This design was run with a modified .lib file in place of the original IHP SG13G2 PDK's. Gate delays, capacitances and power were changed (see the excerpt below), so these are not the results of the original IHP SG13G2. The PDK's .lef, .gds and wire RC files are unchanged.

File: src/rtl/instr_fetch_if.sv
// rtl/instr_fetch_if.sv - fetch-side bus: instruction memory read port plus instruction-register load port
//
// Signals:
//   mem_addr    fetch -> mem  read address, valid while mem_rd_en=1
//   mem_rd_en   fetch -> mem  one-cycle read request
//   mem_rdata   mem -> fetch  read data, valid while mem_valid=1
//   mem_valid   mem -> fetch  read response strobe
//   ir_write_en fetch -> IR   one-cycle load strobe
//   ir_data     fetch -> IR   fetched word, held until the next successful fetch
// Modports: master = fetch sequencer, slave = memory / instruction register side.
interface instr_fetch_if #(
  parameter int N  = 18,
  parameter int AW = 12
);
  logic [AW-1:0] mem_addr;
  logic          mem_rd_en;
  logic [N-1:0]  mem_rdata;
  logic          mem_valid;
  logic          ir_write_en;
  logic [N-1:0]  ir_data;

  modport master (
    output mem_addr, mem_rd_en, ir_write_en, ir_data,
    input  mem_rdata, mem_valid
  );

  modport slave (
    input  mem_addr, mem_rd_en, ir_write_en, ir_data,
    output mem_rdata, mem_valid
  );
endinterface

File: src/rtl/instr_fetch.sv
// rtl/instr_fetch.sv - instruction fetch sequencer: PC, single-word memory read, IR load strobe
//
// Ports:
//   clk          rising-edge clock
//   rstn         asynchronous active-low reset
//   start        request one fetch (sampled in IDLE only)
//   pc_load_en   load pc from pc_load_val (IDLE only; the same-edge fetch uses the new value)
//   pc_load_val  jump target
//   bus          instr_fetch_if.master: memory read port and IR load port
//   pc           current program counter
//   busy         high whenever the sequencer is not IDLE
//   done         one-cycle pulse together with ir_write_en
//   fetch_err    one-cycle pulse when the memory fails to answer within TIMEOUT wait cycles
module instr_fetch #(
  parameter int            N        = 18,
  parameter int            AW       = 12,
  parameter logic [AW-1:0] RESET_PC = '0,
  parameter int            TIMEOUT  = 15
) (
  input  logic          clk,
  input  logic          rstn,
  input  logic          start,
  input  logic          pc_load_en,
  input  logic [AW-1:0] pc_load_val,
  instr_fetch_if.master bus,
  output logic [AW-1:0] pc,
  output logic          busy,
  output logic          done,
  output logic          fetch_err
);

  typedef enum logic [1:0] {
    IDLE = 2'd0,
    ADDR = 2'd1,
    WAIT = 2'd2,
    LOAD = 2'd3
  } state_t;

  // Wait-cycle count at which the fetch gives up: the TIMEOUT-th WAIT cycle
  // without mem_valid is the last one.
  localparam logic [7:0] WAIT_LAST = 8'(TIMEOUT - 1);

  state_t        state;
  logic [7:0]    wait_cnt;
  logic [AW-1:0] fetch_pc;

  // A jump and a start on the same edge fetch from the jump target.
  assign fetch_pc = pc_load_en ? pc_load_val : pc;

  assign busy = (state != IDLE);

  always_ff @(posedge clk or negedge rstn) begin
    if (!rstn) begin
      state           <= IDLE;
      pc              <= RESET_PC;
      wait_cnt        <= '0;
      bus.ir_data     <= '0;
      bus.mem_addr    <= '0;
      bus.mem_rd_en   <= 1'b0;
      bus.ir_write_en <= 1'b0;
      done            <= 1'b0;
      fetch_err       <= 1'b0;
    end else begin
      // Strobes are single-cycle: default low, raised on entry to their state.
      bus.mem_addr    <= '0;
      bus.mem_rd_en   <= 1'b0;
      bus.ir_write_en <= 1'b0;
      done            <= 1'b0;
      fetch_err       <= 1'b0;

      case (state)
        IDLE: begin
          if (pc_load_en) begin
            pc <= pc_load_val;
          end
          if (start) begin
            state         <= ADDR;
            bus.mem_rd_en <= 1'b1;
            bus.mem_addr  <= fetch_pc;
          end
        end

        ADDR: begin
          state    <= WAIT;
          wait_cnt <= '0;
        end

        WAIT: begin
          // A response on the cycle the timeout would fire still counts.
          if (bus.mem_valid) begin
            bus.ir_data     <= bus.mem_rdata;
            bus.ir_write_en <= 1'b1;
            done            <= 1'b1;
            state           <= LOAD;
          end else if (wait_cnt == WAIT_LAST) begin
            fetch_err <= 1'b1;
            state     <= IDLE;
          end else begin
            wait_cnt <= wait_cnt + 8'd1;
          end
        end

        LOAD: begin
          pc    <= pc + AW'(1);
          state <= IDLE;
        end

        default: state <= IDLE;
      endcase
    end
  end

endmodule
File: src/flat_wrapper.sv
// flat-port wrapper written by rule: the top's interface ports become plain ports
module instr_fetch_flat 
#(
  parameter int            N        = 18,
  parameter int            AW       = 12,
  parameter logic [AW-1:0] RESET_PC = '0,
  parameter int            TIMEOUT  = 15
)
  (clk, rstn, start, pc_load_en, pc_load_val, pc, busy, done, fetch_err, bus_mem_addr, bus_mem_rd_en, bus_ir_write_en, bus_ir_data, bus_mem_rdata, bus_mem_valid);
  instr_fetch_if #(.N(N), .AW(AW)) bus_i ();
  input  logic clk;
  input  logic rstn;
  input  logic start;
  input  logic pc_load_en;
  input  logic [AW-1:0] pc_load_val;
  output logic [AW-1:0] pc;
  output logic busy;
  output logic done;
  output logic fetch_err;
  output wire logic [$bits(bus_i.mem_addr)-1:0] bus_mem_addr;
  output wire logic [$bits(bus_i.mem_rd_en)-1:0] bus_mem_rd_en;
  output wire logic [$bits(bus_i.ir_write_en)-1:0] bus_ir_write_en;
  output wire logic [$bits(bus_i.ir_data)-1:0] bus_ir_data;
  input wire logic [$bits(bus_i.mem_rdata)-1:0] bus_mem_rdata;
  input wire logic [$bits(bus_i.mem_valid)-1:0] bus_mem_valid;
  assign bus_mem_addr = bus_i.mem_addr;
  assign bus_mem_rd_en = bus_i.mem_rd_en;
  assign bus_ir_write_en = bus_i.ir_write_en;
  assign bus_ir_data = bus_i.ir_data;
  assign bus_i.mem_rdata = bus_mem_rdata;
  assign bus_i.mem_valid = bus_mem_valid;
  instr_fetch #(.N(N), .AW(AW), .RESET_PC(RESET_PC), .TIMEOUT(TIMEOUT)) u_core (.clk(clk), .rstn(rstn), .start(start), .pc_load_en(pc_load_en), .pc_load_val(pc_load_val), .bus(bus_i), .pc(pc), .busy(busy), .done(done), .fetch_err(fetch_err));
endmodule
File: config.mk
export PLATFORM = ihp-sg13g2
export DESIGN_NAME = instr_fetch_flat
export DESIGN_NICKNAME = d
export VERILOG_FILES = /design/src/rtl/instr_fetch_if.sv /design/src/rtl/instr_fetch.sv /design/src/flat_wrapper.sv
export SDC_FILE = /design/constraint.sdc
export NUM_CORES = 1
export LEC_CHECK = 0
export ABC_AREA = 1
export BUFFER_PORTS_ARGS = -buffer_cell sg13g2_buf_2
export CAP_MARGIN = 20
export CORE_MARGIN = 20
export CORE_UTILIZATION = 45
export CTS_BUF_LIST = sg13g2_buf_16
export DETAILED_ROUTE_END_ITERATION = 6
export LIB_FILES = /design/modified/sg13g2_stdcell_typ_1p20V_25C.lib
export PLACE_DENSITY = 0.69
export SLEW_MARGIN = 20
export SYNTH_ARGS = -nofsm -noshare
export SYNTH_HDL_FRONTEND = slang
export SYNTH_SLANG_ARGS = --single-unit
File: constraint.sdc
create_clock -name clk -period 3.2 [get_ports clk]
set_clock_uncertainty 0.2 [all_clocks]
set_input_delay 0.64 -clock clk [delete_from_list [all_inputs] [get_ports clk]]
set_output_delay 0.64 -clock clk [all_outputs]
set_load 0.01 [all_outputs]
File: ihp-sg13g2_excerpts/config.mk
# Some lines of ihp-sg13g2/config.mk
# The design's config.mk overrides what is set with ?=.
export DONT_USE_CELLS += \
sg13g2_lgcp_1 \
sg13g2_sighold \
sg13g2_slgcp_1 \
sg13g2_dfrbp_2
export CORE_MARGIN ?= 17.5
export PLACE_DENSITY ?= 0.65
export MIN_ROUTING_LAYER    ?= Metal2
export MAX_ROUTING_LAYER    ?= Metal5
File: ihp-sg13g2_excerpts/tech.lef
# Some lines of ihp-sg13g2/lef/sg13g2_tech.lef
LAYER Metal2
  TYPE ROUTING ;
  DIRECTION VERTICAL ;
  PITCH 0.48 ;
  WIDTH 0.20 ;
END Metal2
LAYER Metal3
  TYPE ROUTING ;
  DIRECTION HORIZONTAL ;
  PITCH 0.42 ;
  WIDTH 0.20 ;
END Metal3
LAYER Metal4
  TYPE ROUTING ;
  DIRECTION VERTICAL ;
  PITCH 0.48 ;
  WIDTH 0.20 ;
END Metal4
LAYER Metal5
  TYPE ROUTING ;
  DIRECTION HORIZONTAL ;
  PITCH 0.42 ;
  WIDTH 0.20 ;
END Metal5
# Some lines of ihp-sg13g2/lef/sg13g2_stdcell.lef
SITE CoreSite
  CLASS CORE ;
  SIZE 0.48 BY 3.78 ;
END CoreSite
File: ihp-sg13g2_excerpts/setRC.tcl
# Some lines of ihp-sg13g2/setRC.tcl
# kohm/um and pF/um, for estimates until the routed wires are extracted.
set_layer_rc -layer Metal2 -resistance 2.53519E-03 -capacitance 1.69121E-04
set_layer_rc -layer Metal3 -resistance 1.54329E-03 -capacitance 1.82832E-04
set_layer_rc -layer Metal4 -resistance 6.31424E-04 -capacitance 1.66454E-04
set_layer_rc -layer Metal5 -resistance 6.84051E-04 -capacitance 8.57431E-05
set_wire_rc -signal -resistance 2.07259E-03 -capacitance 1.73072E-04
set_wire_rc -clock -resistance 2.48603E-03 -capacitance 1.44812E-04
File: ihp-sg13g2_excerpts/modified/cells.lib
/* Modified .lib (not the original IHP SG13G2 values) */
/* An excerpt, not the whole library; the values are the modified ones that the flow read. It holds,
   for a selection of cell families, the type with the most total area after synthesis (run 1). It
   also covers part of the worst setup path after layout (run 1). Delay tables are given for some
   arcs of that path, cut to the rows and columns near its slews and loads. Further tables are
   examples, with their first few index points only. Everything else is left out. */
/* /design/modified/sg13g2_stdcell_typ_1p20V_25C.lib (modified) */
library (sg13g2_stdcell_typ_1p20V_25C) {
  delay_model : table_lookup;
  capacitive_load_unit (1,pf);
  leakage_power_unit : "1pW";
  time_unit : "1ns";
  voltage_unit : "1V";
  nom_voltage : 1.2;
  power_lut_template (POWER_7x7ds1) {
    variable_1 : input_transition_time;
    variable_2 : total_output_net_capacitance;
  }
  lu_table_template (TIMING_DELAY_7x7ds1) {
    variable_1 : input_net_transition;
    variable_2 : total_output_net_capacitance;
  }
  power_lut_template (passive_POWER_7x1ds1) {
    variable_1 : input_transition_time;
  }
  cell (sg13g2_a21oi_1) {
    area : 9.072;
    cell_leakage_power : 112.187;
    pin (Y) {
      direction : "output";
      function : "!((A1*A2)+B1)";
      timing () {
        related_pin : "A1";
        timing_sense : negative_unate;
        timing_type : combinational;
        cell_rise (TIMING_DELAY_7x7ds1) {
          index_1 ("0.0186, 0.0966, 0.174");
          index_2 ("0.001, 0.0234");
          values ( \
            "0.0623906, 0.237675", \
            "0.0966216, 0.280845", \
            "0.11536, 0.317141" \
          );
        }
      }
    }
    pin (A1) {
      direction : "input";
      capacitance : 0.00331531;
    }
    pin (A2) {
      direction : "input";
      capacitance : 0.00335444;
    }
    pin (B1) {
      direction : "input";
      capacitance : 0.00316612;
    }
  }
  cell (sg13g2_and2_1) {
    area : 9.072;
    cell_leakage_power : 118.345;
    pin (X) {
      direction : "output";
      function : "(A*B)";
      timing () {
        related_pin : "A";
        timing_sense : positive_unate;
        timing_type : combinational;
        cell_rise (TIMING_DELAY_7x7ds1) {
          index_1 ("0.0186, 0.0966, 0.174");
          index_2 ("0.001, 0.0234");
          values ( \
            "0.0828719, 0.168853", \
            "0.123109, 0.210306", \
            "0.149514, 0.237744" \
          );
        }
      }
    }
    pin (A) {
      direction : "input";
      capacitance : 0.00378841;
    }
    pin (B) {
      direction : "input";
      capacitance : 0.00377882;
    }
  }
  cell (sg13g2_buf_2) {
    area : 9.072;
    pin (X) {
      direction : "output";
      function : "A";
      timing () {
        related_pin : "A";
        timing_sense : positive_unate;
        timing_type : combinational;
        cell_fall (TIMING_DELAY_7x7ds1) {
          index_1 ("0.174, 0.3294");
          index_2 ("0.001, 0.0468");
          values ( \
            "0.163596, 0.250974", \
            "0.209026, 0.302828" \
          );
        }
      }
    }
    pin (A) {
      direction : "input";
      capacitance : 0.00303834;
    }
  }
  cell (sg13g2_buf_8) {
    area : 23.5872;
    cell_leakage_power : 1011.33;
    pin (X) {
      direction : "output";
      function : "A";
    }
    pin (A) {
      direction : "input";
      capacitance : 0.0099363;
    }
  }
  cell (sg13g2_dfrbpq_1) {
    area : 48.9888;
    cell_leakage_power : 444.149;
    pin (Q) {
      direction : "output";
      function : "IQ";
      timing () {
        related_pin : "CLK";
        timing_sense : non_unate;
        timing_type : rising_edge;
        cell_fall (TIMING_DELAY_7x7ds1) {
          index_1 ("0.0186, 0.0966");
          index_2 ("0.001, 0.0234");
          values ( \
            "0.242227, 0.328315", \
            "0.301274, 0.387559" \
          );
        }
      }
    }
    pin (CLK) {
      direction : "input";
      capacitance : 0.00340671;
      internal_power () {
        rise_power (passive_POWER_7x1ds1) {
          index_1 ("0.0186, 0.0966");
          values ( \
            "0.0152446, 0.0147115" \
          );
        }
      }
    }
    pin (D) {
      direction : "input";
      capacitance : 0.00174613;
    }
    pin (RESET_B) {
      direction : "input";
      capacitance : 0.00625659;
    }
    ff (IQ,IQN) {
      clear : "RESET_B'";
      clocked_on : "CLK";
      next_state : "D";
    }
  }
  cell (sg13g2_inv_1) {
    area : 5.4432;
    cell_leakage_power : 111.516;
    pin (Y) {
      direction : "output";
      function : "!(A)";
      timing () {
        related_pin : "A";
        timing_sense : negative_unate;
        timing_type : combinational;
        cell_fall (TIMING_DELAY_7x7ds1) {
          index_1 ("0.0966, 0.174");
          index_2 ("0.0234, 0.039, 0.0648");
          values ( \
            "0.153205, 0.202127, 0.277758", \
            "0.197464, 0.255024, 0.337815" \
          );
        }
      }
    }
    pin (A) {
      direction : "input";
      capacitance : 0.00361299;
    }
  }
  cell (sg13g2_mux2_1) {
    area : 18.144;
    cell_leakage_power : 339.948;
    pin (X) {
      direction : "output";
      function : "(!S*A0)+(S*A1)";
      timing () {
        related_pin : "A0";
        timing_sense : positive_unate;
        timing_type : combinational;
        cell_rise (TIMING_DELAY_7x7ds1) {
          index_1 ("0.0186, 0.0966");
          index_2 ("0.001, 0.0234, 0.039");
          values ( \
            "0.12442, 0.235637, 0.305544", \
            "0.180349, 0.29209, 0.362149" \
          );
        }
      }
      internal_power () {
        related_pin : "S";
        rise_power (POWER_7x7ds1) {
          index_1 ("0.0186, 0.0966");
          index_2 ("0.001, 0.0234, 0.039");
          values ( \
            "0.00825986, 0.00860621, 0.00863123", \
            "0.00817674, 0.00850552, 0.00855867" \
          );
        }
      }
    }
    pin (A0) {
      direction : "input";
      capacitance : 0.00300299;
    }
    pin (A1) {
      direction : "input";
      capacitance : 0.00311538;
    }
    pin (S) {
      direction : "input";
      capacitance : 0.00545433;
    }
  }
  cell (sg13g2_nand2_1) {
    area : 7.2576;
    cell_leakage_power : 127.556;
    pin (Y) {
      direction : "output";
      function : "!(A*B)";
      timing () {
        related_pin : "A";
        timing_sense : negative_unate;
        timing_type : combinational;
        cell_rise (TIMING_DELAY_7x7ds1) {
          index_1 ("0.0186, 0.0966");
          index_2 ("0.001, 0.0234, 0.039");
          values ( \
            "0.0295334, 0.112918, 0.169125", \
            "0.0568173, 0.168367, 0.226578" \
          );
        }
      }
    }
    pin (A) {
      direction : "input";
      capacitance : 0.00320338;
    }
    pin (B) {
      direction : "input";
      capacitance : 0.00330571;
    }
  }
  cell (sg13g2_nor2_1) {
    area : 7.2576;
    cell_leakage_power : 74.6312;
    pin (Y) {
      direction : "output";
      function : "!(A+B)";
      timing () {
        related_pin : "A";
        timing_sense : negative_unate;
        timing_type : combinational;
        cell_rise (TIMING_DELAY_7x7ds1) {
          index_1 ("0.0186, 0.0966, 0.174");
          index_2 ("0.001, 0.0234");
          values ( \
            "0.0398505, 0.164271", \
            "0.0623301, 0.193838", \
            "0.0745446, 0.219636" \
          );
        }
      }
      internal_power () {
        related_pin : "B";
        rise_power (POWER_7x7ds1) {
          index_1 ("0.0186, 0.0966");
          index_2 ("0.001, 0.0234, 0.039");
          values ( \
            "0.00176056, 0.00208986, 0.00209184", \
            "0.00169482, 0.00189022, 0.00191822" \
          );
        }
      }
    }
    pin (A) {
      direction : "input";
      capacitance : 0.00419614;
    }
    pin (B) {
      direction : "input";
      capacitance : 0.0040283;
    }
  }
  cell (sg13g2_o21ai_1) {
    area : 9.072;
    cell_leakage_power : 144.37;
    pin (Y) {
      direction : "output";
      function : "!((A1+A2)*B1)";
      timing () {
        related_pin : "A1";
        timing_sense : negative_unate;
        timing_type : combinational;
        cell_rise (TIMING_DELAY_7x7ds1) {
          index_1 ("0.0186, 0.0966");
          index_2 ("0.001, 0.0234, 0.039");
          values ( \
            "0.0855571, 0.286243, 0.42366", \
            "0.122046, 0.327721, 0.4655" \
          );
        }
      }
    }
    pin (A1) {
      direction : "input";
      capacitance : 0.00492246;
    }
    pin (A2) {
      direction : "input";
      capacitance : 0.00487728;
    }
    pin (B1) {
      direction : "input";
      capacitance : 0.00468606;
    }
  }
  cell (sg13g2_or3_1) {
    area : 12.7008;
    cell_leakage_power : 184.104;
    pin (X) {
      direction : "output";
      function : "(A+B+C)";
      timing () {
        related_pin : "A";
        timing_sense : positive_unate;
        timing_type : combinational;
        cell_rise (TIMING_DELAY_7x7ds1) {
          index_1 ("0.0186, 0.0966");
          index_2 ("0.001, 0.0234, 0.039");
          values ( \
            "0.0729487, 0.149383, 0.198775", \
            "0.119149, 0.196029, 0.245376" \
          );
        }
      }
    }
    pin (A) {
      direction : "input";
      capacitance : 0.00345033;
    }
    pin (B) {
      direction : "input";
      capacitance : 0.00336175;
    }
    pin (C) {
      direction : "input";
      capacitance : 0.0031961;
    }
  }
  cell (sg13g2_xnor2_1) {
    area : 14.5152;
    cell_leakage_power : 251.249;
    pin (Y) {
      direction : "output";
      function : "!(A^B)";
      timing () {
        related_pin : "A";
        timing_sense : non_unate;
        timing_type : combinational;
        cell_rise (TIMING_DELAY_7x7ds1) {
          index_1 ("0.0186, 0.0966");
          index_2 ("0.001, 0.0234, 0.039");
          values ( \
            "0.0728908, 0.249796, 0.370305", \
            "0.109797, 0.292901, 0.413898" \
          );
        }
      }
    }
    pin (A) {
      direction : "input";
      capacitance : 0.00674615;
    }
    pin (B) {
      direction : "input";
      capacitance : 0.00610597;
    }
  }
}
# results with the modified .lib
**Word-level counts from Yosys, hierarchy flattened**

Index checks and enable logic that the tools add are counted.

- Output and inout bits: 47
- Bits in registers: 55
- Word-level logic and storage cells: 43
- Input port bits: 35

- Add/subtract/negate cells: 2
- Equality and inequality tests: 8
- Reduce and logical (&&, ||, !) cells: 7
- Mux-type cells: 18

Operators by type and width:

| operator | count |
|---|---|
| $mux 12 | 3 |
| $pmux 12 s2 | 1 |
| $mux 8 | 2 |
| $pmux 8 s2 | 1 |
| $add 12x1->12 const B | 1 |
| $add 8x1->8 const B | 1 |
| $eq 8x4->1 const B | 1 |
| $pmux 2 s4 | 1 |
| $mux 1 | 7 |
| $mux 2 | 3 |
| $ne 2x2->1 const B | 3 |
| $reduce_bool 2->1 | 3 |
| $eq 2x2->1 const B | 2 |
| $reduce_and 2->1 | 2 |
| $ne 3x2->1 const B | 1 |
| $reduce_and 3->1 | 1 |
| $eq 2x1->1 const B | 1 |
| $logic_not 2->1 | 1 |

**Logic depth before layout (Yosys ltp)**

Gate-level depths: netlist (run 1).

- Depth after elaboration: 4
- Gate-level depth with buffers: 13
- Mapped depth without buffers: 13

**Least setup slack after synthesis (run 1)**

Ideal clock, no wire load.

- Path kind: register to register
- Start point: reg u_core.pc[0]
- End point: reg u_core.pc[9]
- Data arrival time: 1385 ps
- Buffers on the path: 0
- Stages on the path, launching flop included: 9
- Clock period less this slack: 1782 ps
- Library setup time: 197 ps
- Path slack: 1418 ps
- Data required time: 2803 ps
- Cell sequence: dfrbpq_1 > nand2_2 > nor3_2 > nand3_1 > nor3_2 > nand2_2 > o21ai_1 > o21ai_1 > nand2_1

- Cells in the longest elaborated chain, start to end: 2

Ends and longest elaborated chain:

| what | RTL line | RTL |
|---|---|---|
| start: declaration | instr_fetch.sv:26 | `output logic [AW-1:0] pc,` |
| start signal: assignment | instr_fetch.sv:74 | `pc <= pc_load_val;` |
| start signal: assignment | instr_fetch.sv:104 | `pc <= pc + AW'(1);` |
| $add 12x1->12 | instr_fetch.sv:104 |  |
| $pmux 12 s2 | instr_fetch.sv:71 | `case (state)` |

Every way passes these cells.
A chain may end at the register's enable or synchronous reset.

**Final worst setup path (run 1)**

- Start point: reg u_core.state[1]
- End point: out busy

- Cells in the longest elaborated chain, start to end: 1

Ends and longest elaborated chain:

| what | RTL line | RTL |
|---|---|---|
| start: declaration | instr_fetch.sv:43 | `state_t state;` |
| start signal: assignment | instr_fetch.sv:54 | `state <= IDLE;` |
| start signal: assignment | instr_fetch.sv:77 | `state <= ADDR;` |
| start signal: assignment | instr_fetch.sv:84 | `state <= WAIT;` |
| $reduce_bool 2->1 | instr_fetch.sv:50 | `assign busy = (state != IDLE);` |
| end: declaration | flat_wrapper.sv:17 | `output logic busy;` |

Every way passes these cells.

**The excerpt's cells in the synthesized netlist (run 1)**

Instances and area:

| cell type | count | area (µm²) |
|---|---|---|
| dfrbpq_1 | 55 | 2694.4 |
| nor2_1 | 46 | 333.8 |
| mux2_1 | 18 | 326.6 |
| inv_1 | 38 | 206.8 |
| a21oi_1 | 20 | 181.4 |
| nand2_1 | 14 | 101.6 |
| o21ai_1 | 11 | 99.8 |
| buf_8 | 1 | 23.6 |
| xnor2_1 | 1 | 14.5 |
| or3_1 | 1 | 12.7 |
| and2_1 | 1 | 9.1 |
| buf_2 | 1 | 9.1 |
| types not in the excerpt (18) | 49 | 522.4 |
| all cells | 256 | 4535.8 |

**Slew, load and delay along the final worst setup path (run 1)**

Loads are pin plus wire capacitance. Wire resistance can move a delay away from a plain table lookup.

- Path kind: register to output
- Launch clock arrival: 0.2391 ns

Arc by arc:

| cell type | arc | transitions | wire delay to the input (ns) | slew at the input (ns) | fanout | load capacitance (pF) | cell delay (ns) |
|---|---|---|---|---|---|---|---|
| dfrbpq_1 | CLK to Q | rise to fall | 0.0000 | 0.0340 | 3 | 0.0151 | 0.3080 |
| nor2_1 | A to Y | fall to rise | 0.0001 | 0.0854 | 4 | 0.0187 | 0.1623 |
| inv_1 | A to Y | rise to fall | 0.0001 | 0.1638 | 8 | 0.0446 | 0.2652 |
| buf_2 | A to X | fall to fall | 0.0005 | 0.2084 | 1 | 0.0124 | 0.1958 |

- Data arrival time: 1.1714 ns
- Data required time: 2.3600 ns
- Path slack: 1.1886 ns

# results with the modified .lib
==> results by group, run 1 <==
Run status
  • Outcome: completed

Final layout
  • Ant. Diodes: 0
  • Most common cell after layout, fill and taps aside: buf_2
  • Non-filler instance count after layout: 360
  • Share of cells above drive strength 1: 28.9%
  • Layout Nets: 396
  • P&R area growth vs syn: 27.0%
  • Final core utilization: 61.1%
  • Most frequent cells in the layout: buf_2 (81), dfrbpq_1 (55), nor2_1 (46)

Die
  • Core Area: 0.00943 mm^2
  • Row cnt: 25
  • Die height: 140 um
  • Tap Cells: 0
  • Starting Density: 48.1%
  • # IOs: 82
  • Chip width: 140 um
  • Die area: 0.0197 mm^2

Clocking
  • Root Driver: buf_16
  • Reg clk slew, reported paths: 0.03 ns
  • TritonCTS clock tree: done
  • Post-CTS Setup Inserts: 0
  • Longest Clk Path Bufs: 2
  • Post-CTS Resized: 0
  • Hold_buf cts: 0
  • Later-pin clock latency in the skew report: 0.24 ns
  • H-Tree Depth: 3
  • Sink Count: 55
  • Num CTS Buffers: 9

Flow run
  • Max-Cap Viols: 0

Setup path
  • CP startpoint kind: flip-flop
  • WP data arrival: 1.17 ns
  • CP max FO: 8
  • CP peak stage delay: 0.31 ns
  • CP Data Required Time: 2.36 ns
  • Reg2Reg Depth: 6
  • CP endpoint kind: output port
  • Critical-path cell list: nor2_1 -> inv_1 -> buf_2
  • Slowest cell on crit path: dfrbpq_1
  • Critical path type: reg2out

STA
  • Max_slew headroom: 86.9%
  • RSZ-0062 raised after global routing: no
  • Min Hold Slack: 0.254 ns
  • Final setup violation count: 0
  • Final min period: 2.01 ns
  • Final hold vios: 0
  • Max-fanout violation count: 0
  • Worst Tran Pin Value: 0.330 ns
  • Setup TNS: 0 ns
  • Slew Viols, Final: 0
  • Part of the cycle the worst path needs: 62.9%
  • Peak Freq: 497 MHz

Placed design
  • DP Wirelength: 7050 um
  • Inst Count DP: 350
  • PortBufs: 81
  • GPL Wtd Cong: 0.549

GRT
  • Initial antenna violation count: 0
  • Pin count of the biggest net entering global routing: 9
  • GRT Residual Overflow: 0
  • First-pass GRT wire length: 13200 um
  • Vias in the first global route: 2110
  • Gr usage total: 6.16%

Synthesis
  • Syn_nets: 291
  • Post-Synthesis Cells: 256
  • Post-synth cell types: 30
  • Synth Warn #: 1
  • Yosys reg bits: 55
  • Leading area contributor after synthesis: dfrbpq_1
  • Synth Cell Area: 0.00454 mm^2
  • Syn Area/Cell: 17.7 um^2
  • Post-synth top area share: 59.4%
  • Area contributors post-synth: dfrbpq_1 (59%), nor2_1 (7.4%), mux2_1 (7.2%)
  • Register area share after synthesis: 59.4%

Worst hold path
  • WHS Path Cells: 2
  • Worst Hold Class: reg2reg

Drt
  • Final wirelength: 8740 um
  • Number of remaining DRC errors: 0
  • Drt initial violations: 63
  • Remaining antenna violation count: 0
  • Via Count: 1939
  • Routed len/inst: 24.3 um
  • TritonRoute pass-1 iters: 4
  • DR vias/cell: 5.39

Power
  • Total power: 0.00349 W
  • Pleak: 285 nW
  • Power per cell area: 606 mW/mm^2
  • VDD IR max: 4.05 mV
through the flow:
stage / area [um^2] / worst slack, ns
floorplan: 4540 / 1.42
global placement: 5350 / 1.13
detailed placement: 5350 / 1.06
CTS: 5760 / 1.15
global route: 5760 / 1.01
finish: 5760 / 1.19
flip-flops by register name, indices dropped and copies added, names as in the netlist:
signal and count:
u_core.bus.ir_data 18, u_core.bus.mem_addr 12, u_core.pc 12, u_core.wait_cnt 8, u_core.state 2, u_core.bus.ir_write_en 1
u_core.bus.mem_rd_en 1, u_core.fetch_err 1
Yosys cell counts:
cell type	n
a21o_1	2
a21oi_1	20
a221oi_1	3
a22oi_1	4
and2_1	1
buf_1	3
buf_2	1
buf_8	1
dfrbpq_1	55
inv_1	38
inv_2	1
inv_4	1
mux2_1	18
nand2_1	14
nand2_2	5
nand2b_1	1
nand3_1	5
nand3b_1	1
nand4_1	2
nor2_1	46
nor2_2	3
nor2b_1	10
nor2b_2	1
nor3_1	3
nor3_2	2
nor4_2	1
o21ai_1	11
or2_1	1
or3_1	1
xnor2_1	1
metal layers:
metal   track usage (%)  vias to the layer above  routed length, um
Metal1                -                     1079                  -
Metal2             14.0                      852               4370
Metal3             11.0                        8               4340
Metal4                0                        0                 26
Metal5                0                        -                  0
logic make-up (layout without fill, tap and decap cells):
kind of cell	count (synthesis)	after routing	synth area share [%]
compound gates	40	40	8.68
xor+xnor	1	1	0.320
buf+inv	45	149	6.16
flops	55	55	59.4
mux	18	18	7.20
simple gates	97	97	18.2
critical path, delay by kind of cell (launching register included):
| kind | cells | cell delay [ns] |
|---|---|---|
| AND/OR/NAND/NOR | 1 | 0.16 |
| flip-flops | 1 | 0.31 |
| buffers and inverters | 2 | 0.47 |
worst paths after layout:
kind                                    startpoint                endpoint  slack, ns
worst max-delay path               u_core.state[1]                    busy       1.19
worst min-delay path            u_core.wait_cnt[6]      u_core.wait_cnt[6]       0.25
worst max register to register     u_core.state[1]            u_core.pc[6]       1.19
worst min register to register  u_core.wait_cnt[6]      u_core.wait_cnt[6]       0.25
max in group asynchronous                     rstn  u_core.bus.mem_addr[8]       1.48
min in group asynchronous                     rstn      u_core.wait_cnt[5]       0.54
area by class of cell:
type | count | area [um^2]
multi-input combinational | 156 | 1560
fill | 499 | 3670
sequential | 55 | 2690
clock inverter | 1 | 5.44
timing repair buffer | 99 | 865
inverter | 40 | 225
clock buffer | 9 | 408
power by group:
group | total, W | switching, W | internal (W)
registers | 0.00188 | 0.000109 | 0.00177
clock network | 0.000805 | 0.000214 | 0.000592
logic | 0.000806 | 0.000428 | 0.000378
total | 0.00349 | 0.000751 | 0.00274
(Power assumes the default switching activity.)
==> inputs of run 2 (changes only) <==
Settings changed: PLACE_DENSITY 0.69 to 0.72.
Clock period 3.2 ns to 1.85 ns, I/O delays scaled along.
# results with the modified .lib
==> run 2 against run 1 <==
Net effect:
- hold slack got worse by 0.082 ns
- non-clock buffer count is 19 higher
- register-to-register slack worse by 1.1 ns
- utilization rose by 2.3 points
- via count increased by 4.3%
- first-iteration DRC count grew 41%
- wire length up 2.6%
- flip-flop and latch count unchanged
- power rose by 77%
- clock power grew 73%
- global-route usage is 0.10 points higher
- final cell count rose by 5.3%
==> results by group, run 2 (same netlist as run 1, synthesis figures left out) <==
Final layout
  • Final core utilization: 63.4% (+2.3 points)
  • Ant. Diodes: 0 (unchanged)
  • Max FFs per register: 18 (unchanged)
  • P&R area growth vs syn: 31.8%
  • Biggest regs: u_core.bus.ir_data x18, u_core.bus.mem_addr x12, u_core.pc x12
  • Non-filler instance count after layout: 379 (+5.3%)
  • Most common cell after layout, fill and taps aside: buf_2
  • Most frequent cells in the layout: buf_2 (87), dfrbpq_1 (53), nor2_1 (43)
  • Share of cells above drive strength 1: 32.5% (+3.6 points)
  • Register name with the most flops: u_core.bus.ir_data
  • Layout Nets: 415 (+4.8%)

Drt
  • Via Count: 2023 (+4.3%)
  • DR vias/cell: 5.34 (-0.90%)
  • Remaining antenna violation count: 0 (unchanged)
  • TritonRoute pass-1 iters: 4 (unchanged)
  • Drt initial violations: 89 (+41%)
  • Final wirelength: 8970 um (+2.6%)
  • Number of remaining DRC errors: 0 (unchanged)
  • Routed len/inst: 23.7 um (-2.5%)

Die
  • Chip width: 140 um (unchanged)
  • Row cnt: 25 (unchanged)
  • # IOs: 82 (unchanged)
  • Core Area: 0.00943 mm^2 (unchanged)
  • Die area: 0.0197 mm^2 (unchanged)
  • Starting Density: 48.1% (unchanged)
  • Tap Cells: 0 (unchanged)
  • Die height: 140 um (unchanged)

Clocking
  • Sink Count: 55 (unchanged)
  • Num CTS Buffers: 9 (unchanged)
  • TritonCTS clock tree: done
  • Longest Clk Path Bufs: 2 (unchanged)
  • Hold_buf cts: 0 (unchanged)
  • H-Tree Depth: 3 (unchanged)
  • Later-pin clock latency in the skew report: 0.24 ns (about the same)
  • Reg clk slew, reported paths: 0.03 ns (about the same)
  • Root Driver: buf_16

STA
  • Worst Tran Pin Value: 0.324 ns (-0.00603 ns)
  • Max-fanout violation count: 0 (unchanged)
  • Part of the cycle the worst path needs: 95.5%
  • Min Hold Slack: 0.173 ns (-0.0816 ns)
  • Final min period: 1.77 ns
  • Peak Freq: 566 MHz
  • Max_slew headroom: 87.1% (+0.24 points)
  • Slew Viols, Final: 0 (unchanged)
  • RSZ-0062 raised after global routing: yes
  • Final setup violation count: 0 (unchanged)
  • Final hold vios: 0 (unchanged)

GRT
  • GRT Metal4 Usage: 0% (unchanged)
  • GR Layer Usage Metal2: 15.2% (+1.2 points)
  • GRT Residual Overflow: 0 (unchanged)
  • Pin count of the biggest net entering global routing: 9 (unchanged)
  • Initial antenna violation count: 0 (unchanged)
  • Grt peak-use layer: Metal2
  • First-pass GRT wire length: 13600 um (+2.7%)
  • Grt Metal3 use: 10.4% (-0.57 points)
  • Gr usage total: 6.27% (+0.10 points)
  • Vias in the first global route: 2125 (+0.71%)

Setup path
  • WP data arrival: 1.62 ns (+0.45 ns)
  • CP startpoint kind: flip-flop
  • CP max FO: 4 (-4)
  • CP endpoint kind: flip-flop
  • Critical path type: reg2reg
  • CP Data Required Time: 1.70 ns (-0.66 ns)

Power
  • Net Sw Power: 0.00134 W (+78%)
  • Clock share of power: 22.5% (-0.6 points)
  • Pleak: 278 nW (-2.7%)
  • Int Power: 0.00483 W (+76%)
  • Switching Share: 21.7% (+0.18 points)
  • Logic pwr share: 24.9% (+1.8 points)
  • Reg power frac: 52.6% (-1.2 points)
  • Power per cell area: 1030 mW/mm^2 (+70%)
  • Total power: 0.00617 W (+77%)
  • VDD IR max: 11.2 mV (+180%)

Placed design
  • GPL Wtd Cong: 0.533 (-2.9%)
  • DP Wirelength: 7370 um (+4.5%)
  • Inst Count DP: 361 (+3.1%)
  • PortBufs: 81 (unchanged)

Worst hold path
  • Worst Hold Class: in2reg

Flow run
  • Max-Cap Viols: 0 (unchanged)

Run status
  • Outcome: completed
## run 2: cell count changes in the layout (fill, tap and decap cells not counted), sizes merged
cell	previous run	this run
buf	108	127
## run 2: worst max-delay path: stages, from the launching register on
cell,delay [ns]
dfrbpq_1,0.30
nand2_2,0.10
nor3_2,0.15
nand3_1,0.14
buf_4,0.17
nor2_1,0.09
nor2_1,0.05
o21ai_1,0.17
a21oi_2,0.14
inv_1,0.07
## run 2: per-stage QoR
step / instance area, um^2 / setup WS, ns / TNS (ns)
4_1_cts: 5900 / 0.0127 / 0
3_5_place_dp: 5470 / -0.0232 / -0.0426
2_1_floorplan: 4540 / 0.0678 / 0
3_3_place_gp: 5470 / 0.0509 / 0
6_report: 5980 / 0.0840 / 0
5_1_grt: 5980 / -0.0384 / -0.0918
## run 2: path summary, 6_finish.rpt
| kind | startpoint | end | slack, ns | cells past startpoint |
|---|---|---|---|---|
| setup / recovery | u_core.pc[2] | u_core.pc[8] | 0.08 | 9 |
| hold / removal | start | u_core.state[0] | 0.17 | 3 |
| setup reg to reg | u_core.pc[2] | u_core.pc[8] | 0.08 | 9 |
| hold reg to reg | u_core.wait_cnt[6] | u_core.wait_cnt[6] | 0.28 | 2 |
| max in group asynchronous | rstn | u_core.bus.ir_data[0] | 0.60 | 3 |
| min in group asynchronous | rstn | u_core.bus.mem_addr[9] | 0.32 | 1 |
## run 2: routing by layer
metal	share of wire, %	wire length [um]
Metal5	0	0
Metal2	53	4760
Metal3	46	4140
Metal4	0.77	69
## run 2: power groups by stage
stage	sequential, W	clock (W)	combinational (W)
floorplan	0.00332	0	0.000750
global placement	0.00325	0	0.00148
detailed placement	0.00326	0	0.00150
CTS	0.00324	0.00140	0.00151
global route	0.00328	0.00143	0.00168
finish	0.00325	0.00139	0.00154
## run 2: area by class of cell
cell class	count	area, um^2
fill	483	3450
sequential	55	2700
multi-input combinational	156	1590
timing repair buffer	118	1050
clock buffer	9	408
inverter	40	229
clock inverter	1	5.44
## run 2: repair_timing
action                                  CTS  global route
setup buffers                             1             7
pin swaps                                 1             5
endpoints found under the setup margin    4            11
hold endpoints to repair                  0             0
gates resized for setup                   1            10
==> inputs of run 3 (changes only) <==
Settings changed: PLACE_DENSITY 0.72 to 0.69.
Clock period 1.85 ns to 2.2 ns, I/O delays scaled along.
# results with the modified .lib
==> run 3 against run 2 <==
Net effect:
- final cell count decreased by 5.5%
- clock power is 16% lower
- power shrank 18%
- register-to-register slack improved by 0.17 ns
- utilization shrank 2.3 points
- worst setup slack gained 0.17 ns
- critical path type unchanged
- sequential share of layout area rose by 1.7 points
- non-clock buffer count is 21 lower
- wire length increased by 0.20%
- final area down 3.7%
- critical path depth fell by 1
- critical endpoint is now u_core.pc[9]
- largest power group unchanged
- die area is the same
==> results by group, run 3 (same netlist as run 1, synthesis figures left out) <==
STA
  • Max_slew headroom: 86.0% (-1.1 points)
  • RSZ-0062 raised after global routing: no
  • Final setup violation count: 0 (unchanged)
  • Slew Viols, Final: 0 (unchanged)
  • Final hold vios: 0 (unchanged)
  • Peak Freq: 515 MHz (-9.1%)
  • Worst Tran Pin Value: 0.351 ns (+0.0272 ns)
  • Setup TNS: 0 ns (unchanged)
  • Part of the cycle the worst path needs: 88.3% (-7.1 points)
  • Min Hold Slack: 0.262 ns (+0.0893 ns)
  • Max-fanout violation count: 0 (unchanged)
  • Final min period: 1.94 ns (+0.177 ns)

Final layout
  • Ant. Diodes: 0 (unchanged)
  • P&R area growth vs syn: 27.0%
  • Share of cells above drive strength 1: 30.2% (-2.3 points)
  • Most frequent cells in the layout: buf_2 (84), dfrbpq_1 (55), nor2_1 (46)
  • Layout Nets: 394 (-5.1%)
  • Most common cell after layout, fill and taps aside: buf_2
  • Biggest regs: u_core.bus.ir_data x18, u_core.bus.mem_addr x12, u_core.pc x12
  • Register name with the most flops: u_core.bus.ir_data
  • Max FFs per register: 18 (unchanged)

Die
  • Tap Cells: 0 (unchanged)
  • Starting Density: 48.1% (unchanged)
  • Core Area: 0.00943 mm^2 (unchanged)
  • # IOs: 82 (unchanged)
  • Chip width: 140 um (unchanged)
  • Die area: 0.0197 mm^2 (unchanged)
  • Row cnt: 25 (unchanged)
  • Die height: 140 um (unchanged)

Setup path
  • CP Data Required Time: 2.05 ns (+0.35 ns)
  • CP max FO: 4 (unchanged)
  • CP peak stage delay: 0.35 ns (+0.05 ns)
  • Critical path type: reg2reg
  • Slowest cell on crit path: dfrbpq_1
  • Critical-path cell list: nand2_2 -> nor3_2 -> nand3_1 -> nor3_2 -> nand2_2 -> o21ai_1 -> o21ai_1 -> nand2_1
  • WP data arrival: 1.79 ns (+0.17 ns)
  • CP endpoint kind: flip-flop
  • CP startpoint kind: flip-flop

Clocking
  • Reg clk slew, reported paths: 0.03 ns (about the same)
  • TritonCTS clock tree: done
  • Post-CTS Resized: 0 (-1)
  • Post-CTS Setup Inserts: 0 (-1)
  • Num CTS Buffers: 9 (unchanged)
  • Later-pin clock latency in the skew report: 0.24 ns (about the same)
  • Hold_buf cts: 0 (unchanged)
  • H-Tree Depth: 3 (unchanged)
  • Sink Count: 55 (unchanged)
  • Root Driver: buf_16
  • Longest Clk Path Bufs: 2 (unchanged)

Placed design
  • PortBufs: 81 (unchanged)
  • DP Wirelength: 7300 um (-0.95%)
  • GPL Wtd Cong: 0.556 (+4.2%)

Drt
  • DR vias/cell: 5.61 (+5.1%)
  • WL Metal3: 4390 um (+6.3%)
  • Drt initial violations: 72 (-19%)
  • Via Count: 2008 (-0.74%)
  • Final wirelength: 8980 um (+0.20%)
  • Routed len/inst: 25.1 um (+6.1%)
  • TritonRoute pass-1 iters: 4 (unchanged)
  • Number of remaining DRC errors: 0 (unchanged)
  • WL Metal2: 4450 um (-6.5%)
  • Metal4 WL: 136 um (+97%)
  • Remaining antenna violation count: 0 (unchanged)

GRT
  • Pin count of the biggest net entering global routing: 9 (unchanged)
  • Vias in the first global route: 2105 (-0.94%)
  • Initial antenna violation count: 0 (unchanged)
  • Gr usage total: 6.29% (+0.021 points)
  • GRT Residual Overflow: 0 (unchanged)
  • First-pass GRT wire length: 13500 um (-0.21%)

Worst hold path
  • Worst Hold Class: reg2reg

Power
  • Power per cell area: 884 mW/mm^2 (-14%)
  • VDD IR max: 12.8 mV (+14%)
  • Pleak: 284 nW (+2.2%)

Flow run
  • Max-Cap Viols: 0 (unchanged)

Run status
  • Outcome: completed
## run 3: final timing paths
kind	startpoint	to	slack [ns]	cells after the start
max reg2reg	u_core.pc[0]	u_core.pc[9]	0.26	8
max in group asynchronous	rstn	u_core.bus.mem_addr[6]	0.88	3
min	u_core.wait_cnt[6]	u_core.wait_cnt[6]	0.26	2
min reg2reg	u_core.wait_cnt[6]	u_core.wait_cnt[6]	0.26	2
min in group asynchronous	rstn	u_core.bus.ir_data[8]	0.57	2
max	u_core.pc[0]	u_core.pc[9]	0.26	8
## run 3: report_power, final
part	total [W]	switching [W]	internal (W)
sequential	0.00274	0.000160	0.00258
combinational	0.00118	0.000627	0.000553
clock	0.00117	0.000313	0.000861
total	0.00509	0.00110	0.00399
## run 3: metal layers
| layer | share of wire (%) | GRT usage (%) | vias up |
|---|---|---|---|
| Metal3 | 49 | 10.8 | 26 |
| Metal1 | - | - | 1078 |
| Metal4 | 1.5 | 0.166 | 0 |
| Metal5 | 0 | 0 | - |
| Metal2 | 50 | 14.7 | 904 |
## run 3: worst max-delay path, delay by kind of cell, from the launching register on
family             cells  cell delay, ns
AOI/OAI and AO/OA      2            0.19
and+or+nand+nor        6            1.01
DFF                    1            0.35
## run 3: per-stage QoR
| step | instances | utilization [%] | worst slack, ns | total power (W) | instance area (um^2) |
|---|---|---|---|---|---|
| 3_3_place_gp | 348 | 56.7 | 0.381 | 0.00394 | 5350 |
| 6_report | 358 | 61.0 | 0.257 | 0.00509 | 5760 |
| 2_1_floorplan | 256 | - | 0.418 | 0.00343 | 4540 |
| 4_1_cts | 358 | 61.0 | 0.250 | 0.00513 | 5760 |
| 5_1_grt | 358 | 61.0 | 0.0988 | 0.00529 | 5760 |
| 3_5_place_dp | 348 | 56.7 | 0.291 | 0.00396 | 5350 |
## run 3: final cells by class
| cell class | count | area, um^2 |
|---|---|---|
| Timing Repair Buffer | 97 | 864 |
| Multi-Input combinational cell | 156 | 1560 |
| Clock inverter | 1 | 5.44 |
| Fill cell | 511 | 3680 |
| Clock buffer | 9 | 408 |
| Sequential cell | 55 | 2690 |
| Inverter | 40 | 225 |
